This run uses the IHP SG13G2 PDK with a modified .lib file. The gates' delay, capacitance and power values were changed, so the results differ from those of the original IHP SG13G2. The other PDK files (.lef, .gds, wire RC) are unchanged.

===== src/rtl/piso_shift_register.sv =====
// Parallel-in serial-out shift register: accepts a WIDTH-bit word over a
// valid/ready handshake and drives it onto a serial line one bit per clock.
module piso_shift_register #(
  parameter int WIDTH     = 4,
  parameter bit MSB_FIRST = 1'b1
) (
  input  logic             clk,
  input  logic             reset,
  input  logic [WIDTH-1:0] parallel_in,
  input  logic             load_valid,
  output logic             load_ready,
  output logic             serial_out,
  output logic             serial_valid,
  output logic             busy,
  output logic             done,
  output logic             state_dbg
);

  localparam int CW = (WIDTH > 2) ? $clog2(WIDTH) : 1;
  localparam logic [CW-1:0] LAST = CW'(WIDTH - 1);

  typedef enum logic {
    IDLE  = 1'b0,
    SHIFT = 1'b1
  } state_t;

  state_t           state, state_next;
  logic [CW-1:0]    count, count_next;
  logic [WIDTH-1:0] shreg, shreg_next;
  logic [WIDTH-1:0] load_word;
  logic             last_bit;
  logic             accept;

  // Handshake: a word transfers on any rising edge where load_valid and
  // load_ready are both high. load_ready is a function of state only, so the
  // source may hold load_valid high for as long as it likes; parallel_in is
  // sampled only on the transferring edge and must be stable there.
  assign last_bit   = (state == SHIFT) && (count == LAST);
  assign load_ready = (state == IDLE) || last_bit;
  assign accept     = load_valid && load_ready;

  // The register always shifts toward its MSB, so LSB-first order is obtained
  // by loading the word bit-reversed.
  always_comb begin
    load_word = parallel_in;
    if (!MSB_FIRST) begin
      for (int i = 0; i < WIDTH; i++) begin
        load_word[i] = parallel_in[WIDTH-1-i];
      end
    end
  end

  always_ff @(posedge clk) begin
    if (reset) begin
      state <= IDLE;
      count <= '0;
      shreg <= '0;
    end else begin
      state <= state_next;
      count <= count_next;
      shreg <= shreg_next;
    end
  end

  always_comb begin
    state_next = state;
    count_next = count;
    shreg_next = shreg;
    case (state)
      IDLE: begin
        if (accept) begin
          state_next = SHIFT;
          count_next = '0;
          shreg_next = load_word;
        end
      end
      SHIFT: begin
        if (!last_bit) begin
          count_next = count + CW'(1);
          shreg_next = {shreg[WIDTH-2:0], 1'b0};
        end else if (accept) begin
          count_next = '0;
          shreg_next = load_word;
        end else begin
          state_next = IDLE;
          count_next = '0;
          shreg_next = '0;
        end
      end
      default: begin
        state_next = IDLE;
        count_next = '0;
        shreg_next = '0;
      end
    endcase
  end

  // Every output below is decoded from flops only; no input reaches them.
  assign serial_valid = (state == SHIFT);
  assign busy         = (state == SHIFT);
  assign done         = last_bit;
  assign serial_out   = shreg[WIDTH-1] & serial_valid;
  assign state_dbg    = state;

endmodule


===== config.mk =====
export PLATFORM = ihp-sg13g2
export DESIGN_NAME = piso_shift_register
export DESIGN_NICKNAME = d
export VERILOG_FILES = /design/src/rtl/piso_shift_register.sv
export SDC_FILE = /design/constraint.sdc
export NUM_CORES = 1
export LEC_CHECK = 0
export BUFFER_PORTS_ARGS = -buffer_cell sg13g2_buf_2
export CELL_PAD_IN_SITES_DETAIL_PLACEMENT = 0
export CELL_PAD_IN_SITES_GLOBAL_PLACEMENT = 2
export CORE_AREA = 18 18 81 84
export CTS_CLUSTER_DIAMETER = 80
export DETAILED_ROUTE_END_ITERATION = 12
export DIE_AREA = 0 0 99 102
export LIB_FILES = /design/modified/sg13g2_stdcell_typ_1p20V_25C.lib
export PLACE_DENSITY_LB_ADDON = 0.1
export SLEW_MARGIN = 20
export SYNTH_ARGS = -nofsm -noshare
export SYNTH_HDL_FRONTEND = slang
export SYNTH_SLANG_ARGS = --single-unit

===== constraint.sdc =====
create_clock -name clk -period 0.8 [get_ports clk]
set_input_delay 0.08 -clock clk [delete_from_list [all_inputs] [get_ports clk]]
set_output_delay 0.08 -clock clk [all_outputs]
set_load 0.02 [all_outputs]

===== ihp-sg13g2_excerpts/config.mk =====
# From ihp-sg13g2/config.mk (excerpt)
# The design's config.mk overrides what is set with ?=.
export DONT_USE_CELLS += \
sg13g2_lgcp_1 \
sg13g2_sighold \
sg13g2_slgcp_1 \
sg13g2_dfrbp_2
export MIN_ROUTING_LAYER    ?= Metal2
export MAX_ROUTING_LAYER    ?= Metal5

===== ihp-sg13g2_excerpts/tech.lef =====
# From ihp-sg13g2/lef/sg13g2_tech.lef (excerpt)
LAYER Metal1
  TYPE ROUTING ;
  DIRECTION HORIZONTAL ;
  PITCH 0.42 ;
  WIDTH 0.16 ;
END Metal1
LAYER Metal2
  TYPE ROUTING ;
  DIRECTION VERTICAL ;
  PITCH 0.48 ;
  WIDTH 0.20 ;
END Metal2
LAYER Metal3
  TYPE ROUTING ;
  DIRECTION HORIZONTAL ;
  PITCH 0.42 ;
  WIDTH 0.20 ;
END Metal3
LAYER Metal4
  TYPE ROUTING ;
  DIRECTION VERTICAL ;
  PITCH 0.48 ;
  WIDTH 0.20 ;
END Metal4
LAYER Metal5
  TYPE ROUTING ;
  DIRECTION HORIZONTAL ;
  PITCH 0.42 ;
  WIDTH 0.20 ;
END Metal5
# From ihp-sg13g2/lef/sg13g2_stdcell.lef (excerpt)
SITE CoreSite
  CLASS CORE ;
  SIZE 0.48 BY 3.78 ;
END CoreSite

===== ihp-sg13g2_excerpts/setRC.tcl =====
# From ihp-sg13g2/setRC.tcl (excerpt)
# Resistance in kohm and capacitance in pF, per um of wire. Final timing uses extracted values instead.
set_layer_rc -layer Metal2 -resistance 2.53519E-03 -capacitance 1.69121E-04
set_layer_rc -layer Metal3 -resistance 1.54329E-03 -capacitance 1.82832E-04
set_layer_rc -layer Metal4 -resistance 6.31424E-04 -capacitance 1.66454E-04
set_layer_rc -layer Metal5 -resistance 6.84051E-04 -capacitance 8.57431E-05
set_wire_rc -signal -resistance 2.07259E-03 -capacitance 1.73072E-04
set_wire_rc -clock -resistance 2.48603E-03 -capacitance 1.44812E-04

===== ihp-sg13g2_excerpts/modified/cells.lib =====
/* modified .lib: these are not the original PDK's values */
/* An excerpt, not the whole library; the values are the modified ones that the flow read. It holds,
   for a selection of cell families, the type with the most instances after synthesis (run 1). It
   also covers part of the worst setup path after synthesis (run 1). Delay tables are given for some
   arcs of that path, cut to the rows and columns near its slews and loads. Of an arc's conditions,
   only those that set its delay on the path are kept. Further tables are examples, with their first
   few index points only. Everything else is left out. */
/* /design/modified/sg13g2_stdcell_typ_1p20V_25C.lib (modified) */
library (sg13g2_stdcell_typ_1p20V_25C) {
  delay_model : table_lookup;
  capacitive_load_unit (1,pf);
  leakage_power_unit : "1pW";
  time_unit : "1ns";
  voltage_unit : "1V";
  input_threshold_pct_fall : 50;
  input_threshold_pct_rise : 50;
  nom_voltage : 1.2;
  output_threshold_pct_fall : 50;
  output_threshold_pct_rise : 50;
  slew_lower_threshold_pct_fall : 20;
  slew_lower_threshold_pct_rise : 20;
  slew_upper_threshold_pct_fall : 80;
  slew_upper_threshold_pct_rise : 80;
  power_lut_template (POWER_7x7ds1) {
    variable_1 : input_transition_time;
    variable_2 : total_output_net_capacitance;
  }
  lu_table_template (TIMING_DELAY_7x7ds1) {
    variable_1 : input_net_transition;
    variable_2 : total_output_net_capacitance;
  }
  power_lut_template (passive_POWER_7x1ds1) {
    variable_1 : input_transition_time;
  }
  cell (sg13g2_a21oi_1) {
    area : 9.072;
    cell_leakage_power : 91.5816;
    pin (Y) {
      direction : "output";
      function : "!((A1*A2)+B1)";
      timing () {
        related_pin : "A2";
        timing_sense : negative_unate;
        timing_type : combinational;
        cell_fall (TIMING_DELAY_7x7ds1) {
          index_1 ("0.0186, 0.0966");
          index_2 ("0.001, 0.0234");
          values ( \
            "0.0424146, 0.134096", \
            "0.0703494, 0.170316" \
          );
        }
      }
      internal_power () {
        related_pin : "B1";
        rise_power (POWER_7x7ds1) {
          index_1 ("0.0186, 0.0966");
          index_2 ("0.001, 0.0234, 0.039");
          values ( \
            "0.00224888, 0.00269757, 0.00265618", \
            "0.00218927, 0.00244801, 0.00249617" \
          );
        }
      }
    }
    pin (A1) {
      direction : "input";
      capacitance : 0.00301392;
    }
    pin (A2) {
      direction : "input";
      capacitance : 0.00304949;
    }
    pin (B1) {
      direction : "input";
      capacitance : 0.00287829;
    }
  }
  cell (sg13g2_a221oi_1) {
    area : 14.5152;
    pin (Y) {
      direction : "output";
      function : "!((A1*A2)+(B1*B2)+C1)";
      timing () {
        related_pin : "B2";
        timing_sense : negative_unate;
        timing_type : combinational;
        when : "(A1 * !A2 * B1 * !C1)";
        cell_rise (TIMING_DELAY_7x7ds1) {
          index_1 ("0.0186, 0.0966, 0.174");
          index_2 ("0.001, 0.0234");
          values ( \
            "0.104116, 0.297693", \
            "0.132179, 0.327462", \
            "0.152764, 0.353411" \
          );
        }
      }
    }
    pin (A1) {
      direction : "input";
      capacitance : 0.00296655;
    }
    pin (A2) {
      direction : "input";
      capacitance : 0.00300247;
    }
    pin (B1) {
      direction : "input";
      capacitance : 0.00292453;
    }
    pin (B2) {
      direction : "input";
      capacitance : 0.00302059;
    }
    pin (C1) {
      direction : "input";
      capacitance : 0.0028559;
    }
  }
  cell (sg13g2_and2_1) {
    area : 9.072;
    cell_leakage_power : 118.345;
    pin (X) {
      direction : "output";
      function : "(A*B)";
      timing () {
        related_pin : "B";
        timing_sense : positive_unate;
        timing_type : combinational;
        cell_rise (TIMING_DELAY_7x7ds1) {
          index_1 ("0.174, 0.3294, 0.6408");
          index_2 ("0.001, 0.0234");
          values ( \
            "0.159718, 0.251797", \
            "0.199243, 0.294603", \
            "0.253364, 0.358782" \
          );
        }
      }
    }
    pin (A) {
      direction : "input";
      capacitance : 0.00233916;
    }
    pin (B) {
      direction : "input";
      capacitance : 0.00233323;
    }
  }
  cell (sg13g2_buf_1) {
    area : 7.2576;
    cell_leakage_power : 129.071;
    pin (X) {
      direction : "output";
      function : "A";
      timing () {
        related_pin : "A";
        timing_sense : positive_unate;
        timing_type : combinational;
        cell_rise (TIMING_DELAY_7x7ds1) {
          index_1 ("0.0186, 0.0966");
          index_2 ("0.001, 0.0234");
          values ( \
            "0.055665, 0.129153", \
            "0.0929312, 0.167135" \
          );
        }
      }
    }
    pin (A) {
      direction : "input";
      capacitance : 0.00221812;
    }
  }
  cell (sg13g2_dfrbpq_1) {
    area : 48.9888;
    cell_leakage_power : 612.619;
    pin (Q) {
      direction : "output";
      function : "IQ";
      timing () {
        related_pin : "CLK";
        timing_sense : non_unate;
        timing_type : rising_edge;
        cell_rise (TIMING_DELAY_7x7ds1) {
          index_1 ("0.0186, 0.0966, 0.174");
          index_2 ("0.039, 0.0648");
          values ( \
            "0.267521, 0.340109", \
            "0.306165, 0.378392", \
            "0.331958, 0.404174" \
          );
        }
      }
    }
    pin (CLK) {
      direction : "input";
      capacitance : 0.00232653;
      internal_power () {
        rise_power (passive_POWER_7x1ds1) {
          index_1 ("0.0186, 0.0966, 0.174");
          values ( \
            "0.0121515, 0.0117266, 0.0117556" \
          );
        }
      }
    }
    pin (D) {
      direction : "input";
      capacitance : 0.00119248;
    }
    pin (RESET_B) {
      direction : "input";
      capacitance : 0.00427279;
    }
    ff (IQ,IQN) {
      clear : "RESET_B'";
      clocked_on : "CLK";
      next_state : "D";
    }
  }
  cell (sg13g2_inv_1) {
    area : 5.4432;
    cell_leakage_power : 46.6224;
    pin (Y) {
      direction : "output";
      function : "!(A)";
      timing () {
        related_pin : "A";
        timing_sense : negative_unate;
        timing_type : combinational;
        cell_rise (TIMING_DELAY_7x7ds1) {
          index_1 ("0.0186, 0.0966, 0.174");
          index_2 ("0.001, 0.0234");
          values ( \
            "0.0275567, 0.113762", \
            "0.0533768, 0.170688", \
            "0.0662755, 0.21578" \
          );
        }
      }
    }
    pin (A) {
      direction : "input";
      capacitance : 0.00272408;
    }
  }
  cell (sg13g2_nand2_1) {
    area : 7.2576;
    cell_leakage_power : 66.6214;
    pin (Y) {
      direction : "output";
      function : "!(A*B)";
      timing () {
        related_pin : "A";
        timing_sense : negative_unate;
        timing_type : combinational;
        cell_rise (TIMING_DELAY_7x7ds1) {
          index_1 ("0.0186, 0.0966, 0.174");
          index_2 ("0.001, 0.0234, 0.039");
          values ( \
            "0.0265801, 0.101627, 0.152212", \
            "0.0511356, 0.15153, 0.20392", \
            "0.0633898, 0.19107, 0.249718" \
          );
        }
      }
    }
    pin (A) {
      direction : "input";
      capacitance : 0.00274163;
    }
    pin (B) {
      direction : "input";
      capacitance : 0.00282921;
    }
  }
  cell (sg13g2_nor2_1) {
    area : 7.2576;
    cell_leakage_power : 75.4604;
    pin (Y) {
      direction : "output";
      function : "!(A+B)";
      timing () {
        related_pin : "A";
        timing_sense : negative_unate;
        timing_type : combinational;
        cell_rise (TIMING_DELAY_7x7ds1) {
          index_1 ("0.0186, 0.0966, 0.174");
          index_2 ("0.001, 0.0234, 0.039");
          values ( \
            "0.0419479, 0.172917, 0.262696", \
            "0.0656106, 0.20404, 0.294121", \
            "0.078468, 0.231196, 0.322426" \
          );
        }
      }
    }
    pin (A) {
      direction : "input";
      capacitance : 0.00255417;
    }
    pin (B) {
      direction : "input";
      capacitance : 0.00245201;
    }
  }
  cell (sg13g2_o21ai_1) {
    area : 9.072;
    cell_leakage_power : 106.378;
    pin (Y) {
      direction : "output";
      function : "!((A1+A2)*B1)";
      timing () {
        related_pin : "A1";
        timing_sense : negative_unate;
        timing_type : combinational;
        cell_rise (TIMING_DELAY_7x7ds1) {
          index_1 ("0.0186, 0.0966, 0.174");
          index_2 ("0.001, 0.0234, 0.039");
          values ( \
            "0.0828835, 0.277297, 0.41042", \
            "0.118232, 0.31748, 0.450953", \
            "0.141216, 0.351869, 0.485831" \
          );
        }
      }
      internal_power () {
        related_pin : "B1";
        rise_power (POWER_7x7ds1) {
          index_1 ("0.0186, 0.0966, 0.174");
          index_2 ("0.001, 0.0234");
          values ( \
            "0.00170888, 0.00222709", \
            "0.00155412, 0.00198893", \
            "0.00170374, 0.00184296" \
          );
        }
      }
    }
    pin (A1) {
      direction : "input";
      capacitance : 0.00333783;
    }
    pin (A2) {
      direction : "input";
      capacitance : 0.00330719;
    }
    pin (B1) {
      direction : "input";
      capacitance : 0.00317753;
    }
  }
  cell (sg13g2_tiehi) {
    area : 7.2576;
    cell_leakage_power : 60.9694;
    pin (L_HI) {
      direction : "output";
      function : "1";
    }
  }
}

# results with the modified .lib
; ---- Word-level counts from Yosys, hierarchy flattened
; Index checks and enable logic that the tools add are counted.
; W data, S select, Z words.
[op_classes]
n_eq_ne = 2
reduce_logical = 3
n_bitwise = 2
muxes = 10
addsub = 1
[op_table]
columns = operator, count
row1 = $mux W4, 3
row2 = $pmux W4 S2, 1
row3 = $mux W2, 2
row4 = $pmux W2 S2, 1
row5 = $add A2 B1 Y2 const B, 1
row6 = $eq A2 B2 Y1 const B, 1
row7 = $logic_and A1 B1 Y1, 2
row8 = $mux W1, 2
row9 = $ne A2 B2 Y1 const B, 1
row10 = $pmux W1 S2, 1
row11 = $and A1 B1 Y1, 1
row12 = $logic_or A1 B1 Y1, 1
row13 = $not A1 Y1, 1
[totals]
wordCells = 21
out_inout_bits = 6
input_bits = 7
ff_bits = 7

; ---- Depth between registers and ports, before layout
; Gate-level depths: netlist (run 1).
[logic_depth]
word_depth = 7
ltp_mapped = 3
mapped_depth_nobuf = 3

; ---- Worst setup path before layout (run 1)
; Ideal clock, no wire load.
[synth_timing]
path_type = reg2reg
from = register state, in the netlist busy
to = register shreg[1]
setup_slack_ns = 0.010
synth_period_minus_slack_ns = 0.790
path_stages_with_launch = 4
t_arrival_ns = 0.652
path_buffers = 0
required_ns = 0.662
path_cell_list = dfrbpq_1 > and2_1 > a21oi_1 > a221oi_1
[synth_via]
elab_chain_len = 6
[synth_rtl]
columns = item, line_no
row1 = start: declaration, 27  ; state_t state, state_next;
row2 = start signal: assignment, 59  ; state <= state_next;
row3 = $logic_and A1 B1 Y1 / $not A1 Y1 (equally long branches), n/a
row4 = $logic_or A1 B1 Y1, 39  ; assign load_ready = (state == IDLE) || last_bit;
row5 = $logic_and A1 B1 Y1, 40  ; assign accept = load_valid && load_ready;
row6 = $mux W4, 81  ; end else if (accept) begin
row7 = $mux W4, 78  ; if (!last_bit) begin
row8 = $pmux W4 S2, 69  ; case (state)
row9 = end signal: assignment, 61  ; shreg <= shreg_next;
row10 = end: declaration, 29  ; logic [WIDTH-1:0] shreg, shreg_next;
; Parallel ways exist; a longest one is shown, timed or not.
; A chain may end at the register's enable or synchronous reset.

; ---- Worst setup path in the final report (run 1)
[layout_timing]
from = register state, in the netlist busy
to = output load_ready
[layout_via]
elab_chain_len = 2
[layout_rtl]
columns = item, line_no
row1 = $logic_and A1 B1 Y1 / $not A1 Y1 (equally long branches), n/a
row2 = $logic_or A1 B1 Y1 *, 39
row3 = end: declaration, 11  ; output logic load_ready,
; Mark *: on every way between the ends. The rest lies on a longest branch, timed or not.

; ---- Use of the excerpt's cells after synthesis (run 1)
[synth_cells_by_type]
columns = lib_cell, count, area_um2
row1 = dfrbpq_1, 7, 342.9
row2 = a21oi_1, 7, 63.5
row3 = o21ai_1, 4, 36.3
row4 = nand2_1, 4, 29.0
row5 = inv_1, 4, 21.8
row6 = a221oi_1, 3, 43.5
row7 = and2_1, 3, 27.2
row8 = nor2_1, 3, 21.8
row9 = buf_1, 2, 14.5
row10 = tiehi, 1, 7.3
row11 = other types (6), 6, 65.3
row12 = all cells, 44, 673.1

; ---- Worst setup path after synthesis (run 1), arc by arc
; Ideal clock, no wire load.
[synth_path_start]
path_type = reg2reg
launch_clock_arrival_ns = 0.0000
[synth_path_arcs]
columns = lib_cell, arc, edges, input_slew_ns, fanout, output_load_pF, cell_delay_ns
row1 = dfrbpq_1, CLK->Q, rise->rise, 0.0000, 12, 0.0523, 0.2958
row2 = and2_1, B->X, rise->rise, 0.2211, 1, 0.0031, 0.1804
row3 = a21oi_1, A2->Y, rise->fall, 0.0416, 1, 0.0030, 0.0589
row4 = a221oi_1, B2->Y, fall->rise, 0.0506, 1, 0.0012, 0.1172
[synth_path_end]
t_arrival_ns = 0.6523
required_ns = 0.6621
setup_slack_ns = 0.0098

# results with the modified .lib
==> results of run 1 <==
cell usage after synthesis:
cell type  count
nor2_2         1
nand3b_1       1
inv_1          4
a21oi_1        7
dfrbpq_1       7
and3_2         1
o21ai_1        4
nor2b_1        1
a21o_1         1
nor2_1         3
nand2_1        4
and2_1         3
a221oi_1       3
buf_1          2
tiehi          1
inv_2          1
registers in the layout (all words and copies together) (netlist names):
| name | count |
|---|---|
| count | 2 |
| busy | 1 |
| shreg | 4 |
repair_timing:
action / in CTS / in global routing
resized for setup: 10 / 5
pin swaps: 1 / 2
setup buffers: 2 / 4
setup endpoints to repair: 9 / 9
worst max-delay path, delay by kind of cell, from the launching register on:
family,cells,cell delay (ns)
buffers and inverters,2,0.21
flip-flops,1,0.26
AND/OR/NAND/NOR,1,0.07
cell type report:
class                   count  area (µm²)
clock buffers               4        36.3
fillers                   298        2980
inverters                   5        32.7
multi-input cells          29         308
flip-flops and latches      7         347
tie cells                   7        50.8
repair buffers             24         259
report_power, final:
| group | switching [W] | total (W) | internal (W) |
|---|---|---|---|
| Sequential | 0.0000112 | 0.000560 | 0.000548 |
| Clock | 0.0000824 | 0.000153 | 0.0000703 |
| Combinational | 0.0000570 | 0.000101 | 0.0000441 |
| Total | 0.000151 | 0.000814 | 0.000663 |
layer usage:
metal   vias up  share of wire [%]  track usage [%]
Metal5        -                  0                0
Metal4        0                  0                0
Metal3        0                 46             4.05
Metal2      151                 54             6.16
Metal1      210                  -                -
layout by cell type, fill, tap and decap left out, types with 2 or more instances in the layout:
| cell type | netlist | routed |
|---|---|---|
| nor2_2 | 1 | 2 |
| buf_8 | 0 | 4 |
| o21ai_1 | 4 | 4 |
| a221oi_1 | 3 | 3 |
| dfrbpq_2 | 0 | 2 |
| inv_1 | 4 | 4 |
| nand2_2 | 0 | 3 |
| and2_1 | 3 | 3 |
| a21oi_1 | 7 | 5 |
| nor2_1 | 3 | 2 |
| a21oi_2 | 0 | 2 |
| tiehi | 1 | 7 |
| buf_1 | 2 | 9 |
| dfrbpq_1 | 7 | 5 |
| buf_2 | 0 | 15 |
worst paths after layout:
path,end,depth (start not counted)
worst max-delay path,load_ready,3
worst min-delay path,shreg[0]$_SDFFE_PP0P_,2
worst max register to register,shreg[2]$_SDFFE_PP0P_,3
worst min register to register,shreg[0]$_SDFFE_PP0P_,2
through the flow:
stage | setup slack, ns | cells
after floorplan | 0.00982 | 50
after detailed placement | -0.0365 | 66
final | 0.00652 | 76
after global placement | -0.00278 | 66
after CTS | -0.000926 | 72
after global routing | -0.0655 | 76
cell families (layout without fill, tap and decap cells):
group                  after synthesis  in the layout
other                                1              7
buffers and inverters                7             33
AO/OA/AOI/OAI                       15             15
AND/OR/NAND/NOR                     14             14
flip-flops                           7              7
==> metrics, run 1 <==
status=complete, no violations; kind of end point of the critical path=output port; Final Hold Viols=0; Distinct cells, synth=16; initial core utilization=approximately 17%; post-route cell area=~1000 µm²; largest net degree at the start of global routing=9; Final min period=0.793 ns; gp weighted congestion=between 0.4 and 0.5; DIE AREA=10,100 µm²; Max Clock Skew=about 0.014 ns; r2r startpoint=count[1]$_SDFFE_PP0P_; syn avg cell area=15.3 µm²; Cell Rows=17; Slew @ Worst Pin=0.120 ns; Syn. warnings=1; # IOs=13; Vias=~360; Critical Path Fanout Max=7; Critical Path Start Type=flip-flop; register area share after synthesis=between 50% and 60%; post-DR vias/cell=around 4.8; f_max=between 1000 and 1500 MHz; Detailed Route Iter0 Violations=15; chip width=approximately 99 µm; chip height=just over 100 µm; Post-route DRC=0; n_taps=0; Simple-Gate Fraction of Synth Area=between 10% and 20%; H-tree Lvls=1; hold_buf cts=0; Clock transition at path regs=about 0.060 ns; Layout area overhead=53.6%; Metal2 WL=around 870 µm; max_slew headroom=between 90 and 100%; gr ovfl total=0; Global Route Usage Sum=under 10%; HP Class=in -> reg; Final Power=0.000814 W; vias in the first global route=between 300 and 400; register bit total from synthesis=7; Setup Viol. Count Final=0; CP Data Required Time=~0.72 ns; core area=around 4000 µm²; Metal4 wire len=0 µm; Post-Route Setup TNS=0 ns; Final period util=around 99%; R2R Setup Slk=~0.020 ns; Critical Path, Cell by Cell=buf_8 -> nand2_2 -> buf_8; Lkg Pwr=197 nW; detailed placer's ending HPWL=approximately 1200 µm; CTS buffer count=3; Synth top area share=between 50% and 60%; Slowest-stage cell, CP=dfrbpq_2; fin nets=84; fin util=about a quarter; XOR/XNOR share of the synthesized area=0%; hold_sp=reset; clk root buf=buf_2; first-pass GRT wire length=between 2000 and 3000 µm; Sink Count=7; slowest stage delay, CP=between 0.2 and 0.3 ns; largest family of logic cells by synthesized area=compound AO/OA/AOI/OAI gates; compound-cell area share of the yosys netlist=a little under a quarter; Synth Instances=44; top post-synthesis cells by area=dfrbpq_1, a21oi_1, a221oi_1, o21ai_1, nand2_1; CTS tree=built; Final ANT Viol Nets=0; Max VDD drop=roughly 4.7 mV; wire length per cell=between 20 and 25 µm; Metal3 Wirelength=750 µm; hold_ws=0.0943 ns; area leader, netlist=dfrbpq_1; Buffers on Ports=12; maxcap violations=0; Most common cell on crit path=buf_8; placed inst area=roughly 860 µm²; Max clock buf depth=2; Critical Path AT=~0.7 ns; Pwr Density=787 nW/µm²; Clk Latency, worst-skew pair=approximately 0.18 ns; TritonRoute pass-1 iters=2; Critical path origin=busy$_SDFF_PP0_; Pins Over Slew Limit=0; antenna cell count=0; worst setup path category=reg -> out; unrepaired setup endpoints after global routing=true; max-fanout violation count=0; Netlist Area Pre-Place=673 µm²; post-synthesis mux area share=0%; final wirelength=between 1500 and 2000 µm; layout cell share with drive strength beyond 1=around two fifths; initial antenna violation count=0
Power figures use the tool's default switching activity.
==> run 2: changes to the inputs <==
ABC_AREA = 1   (was not set)
# results with the modified .lib
==> run 2 against run 1 <==
  * The run now ends with negative setup slack unresolved
  * Core utilization decreased by 1.6 points
  * Register-to-register slack got worse by 0.02 ns
  * Clock skew decreased by 0.0089 ns
  * Critical path depth increased by 3
  * Synthesized cell count decreased by 2.3%
  * Worst hold slack got worse by 0.023 ns
  * Critical endpoint is now shreg[2]$_SDFFE_PP0P_
  * Cell count decreased by 1.3%
  * Global-route usage decreased by 0.18 points
  * Worst setup slack got worse by 0.0068 ns
==> metrics, run 2 <==
Max VDD drop=2.84 mV (was 4.73 mV); gr ovfl total=0 (unchanged); fin nets=83 (was 84); status=complete, but fails checks (was complete, no violations); CTS tree=built (unchanged); Final Power=0.000816 W (was 0.000814 W); Post-synth top cells=a21oi_1, dfrbpq_1, nor2_1 (was a21oi_1, dfrbpq_1, inv_1, nand2_1, o21ai_1); top post-synthesis cells by area=dfrbpq_1, a21oi_1, nor2_1, inv_4, o21ai_1 (was dfrbpq_1, a21oi_1, a221oi_1, o21ai_1, nand2_1); hold_ws=0.0714 ns (was 0.0943 ns); # fillers=306 (was 298); Clk Latency, worst-skew pair=0.17 ns (was 0.18 ns); HP Class=in -> reg (unchanged); Sink Count=7 (unchanged); Max Clock Skew=0.00504 ns (was 0.0139 ns); Distinct cells, synth=15 (was 16); DIE AREA=10,100 µm² (unchanged); Biggest register=shreg (unchanged); max reg flops=4 (unchanged); gp weighted congestion=0.495 (was 0.472); clk root buf=buf_2 (unchanged); Clock transition at path regs=0.06 ns (about the same); initial core utilization=16.5% (was 16.8%); first-pass GRT wire length=2400 µm (was 2530 µm); TritonRoute pass-1 iters=2 (unchanged); Final min period=0.800 ns (was 0.793 ns); failing checks=negative setup slack; Critical Path Start Type=flip-flop (unchanged); max-fanout violation count=0 (unchanged); Synth Instances=43 (was 44); syn avg cell area=15.4 µm² (was 15.3 µm²); CP Data Required Time=0.85 ns (was 0.72 ns); Final ANT Viol Nets=0 (unchanged); antenna cell count=0 (unchanged); Lkg Pwr=200 nW (was 197 nW); top-count cell post-synth=a21oi_1; kind of end point of the critical path=flip-flop (was output port); maxcap violations=0 (unchanged); unrepaired setup endpoints after global routing=true (unchanged); Synth top area share=51.8% (was 50.9%); H-tree Lvls=1 (unchanged); initial antenna violation count=0 (unchanged); Critical Path Fanout Max=3 (was 7); core area=4010 µm² (unchanged); wire length per cell=21.4 µm (was 21.3 µm); Global Route Usage Sum=2.33% (was 2.50%); n_taps=0 (unchanged); Detailed Route Iter0 Violations=18 (was 15); chip height=102 µm (unchanged); most common cell after layout, fill and taps aside=buf_2 (unchanged); final setup margin=-0.000226 ns (was 0.00652 ns); Vias=364 (was 361); register area share after synthesis=51.8% (was 50.9%); Cell Rows=17 (unchanged); final wirelength=1610 µm (was 1620 µm); Syn. warnings=1 (unchanged); vias in the first global route=390 (was 394); max_slew headroom=94.8% (was 95.2%); layout cell share with drive strength beyond 1=38.7% (was 40.8%); chip width=99 µm (unchanged); top_reg_cell synth=dfrbpq_1 (unchanged); # IOs=13 (unchanged); Critical Path AT=0.85 ns (was 0.71 ns); Layout area overhead=46.6% (was 53.6%); Pwr Density=841 nW/µm² (was 787 nW/µm²); Final period util=100% (was 99.2%); f_max=1250 MHz (was 1260 MHz); post-DR vias/cell=4.85 (was 4.75); Pins Over Slew Limit=0 (unchanged); Netlist Area Pre-Place=662 µm² (was 673 µm²); Post-route DRC=0 (unchanged); commonest cells after routing, fill and taps aside=buf_2, buf_1, a21oi_1 (was buf_2, buf_1, tiehi); Buffers on Ports=12 (unchanged); register bit total from synthesis=7 (unchanged); CTS buffer count=3 (unchanged); Max clock buf depth=2 (unchanged); detailed placer's ending HPWL=1190 µm (was 1240 µm); Final Hold Viols=0 (unchanged); fin util=24.2% (was 25.8%); Setup Viol. Count Final=1 (was 0); area leader, netlist=dfrbpq_1 (unchanged); worst setup path category=reg -> reg (was reg -> out); largest net degree at the start of global routing=6 (was 9); Slew @ Worst Pin=0.131 ns (was 0.120 ns)
-- run 2: cell types whose count changed in the layout (fill, tap and decap cells not counted), sizes merged --
cell | before | now
nand3b | 1 | 0
a21o | 1 | 0
o21ai | 4 | 3
a221oi | 3 | 0
and2 | 3 | 0
nor3 | 0 | 1
a22oi | 0 | 1
a21oi | 7 | 10
nor2b | 1 | 2
nor2 | 4 | 7
nand2 | 4 | 3
-- run 2: power by group --
| part | total, W | internal [W] | switching, W |
|---|---|---|---|
| logic | 0.000104 | 0.0000405 | 0.0000634 |
| clock network | 0.000154 | 0.0000703 | 0.0000839 |
| registers | 0.000558 | 0.000548 | 0.00000930 |
| total | 0.000816 | 0.000659 | 0.000157 |
-- run 2: worst paths after layout --
path | cells past startpoint | slack, ns | startpoint | end
setup / recovery | 6 | -0.0002 | count[0]$_SDFFE_PP0P_ | shreg[2]$_SDFFE_PP0P_
hold / removal | 2 | 0.07 | reset | shreg[0]$_SDFFE_PP0P_
hold reg to reg | 2 | 0.33 | shreg[0]$_SDFFE_PP0P_ | shreg[0]$_SDFFE_PP0P_
setup reg to reg | 6 | -0.0002 | count[0]$_SDFFE_PP0P_ | shreg[2]$_SDFFE_PP0P_
-- run 2: cells by family (layout without fill, tap and decap cells) --
kind of cell	Yosys count	in the layout	synth area share (%)
DFF	7	7	51.8
buffers and inverters	7	33	8.77
and+or+nand+nor	14	14	18.1
AOI/OAI and AO/OA	14	14	20.3
other	1	7	1.10
-- run 2: metrics by stage --
stage	TNS, ns	cells	instance area [µm²]	setup WS (ns)
after floorplan	0	49	706	0.0203
after global placement	0	64	836	0.0602
after detailed placement	0	64	836	0.0483
after CTS	-0.0184	73	933	-0.0121
after global routing	-0.303	75	971	-0.0825
final	-0.000226	75	971	-0.000226
-- run 2: worst max-delay path, cell delays in order (launching register included) --
cell and delay (ns):
dfrbpq_1 0.19, buf_1 0.08, a21oi_2 0.08, buf_2 0.11, nor2_2 0.08, nand2_1 0.08
a21oi_1 0.07
-- run 2: final cells by class --
cell class,instances,area [µm²],share of cell area [%]
Inverter,5,43.5,4.49
Multi-Input combinational cell,28,263,27.1
Clock buffer,4,36.3,3.74
Tie cell,7,50.8,5.23
Timing Repair Buffer,24,230,23.7
Sequential cell,7,347,35.7
-- run 2: what timing repair did --
item / 4_1_cts / 5_1_grt
hold buffers: 0 / 0
cloned: 0 / 0
resized for setup: 6 / 3
setup buffers: 5 / 2
endpoints found under the setup margin: 2 / 5
pin swaps: 1 / 0
-- run 2: metal layers --
layer / GRT usage, % / wire (µm) / up-vias
Metal1: - / - / 204
Metal2: 5.78 / 926 / 158
Metal3: 3.72 / 667 / 2
Metal4: 0 / 11 / 0
Metal5: 0 / 0 / -
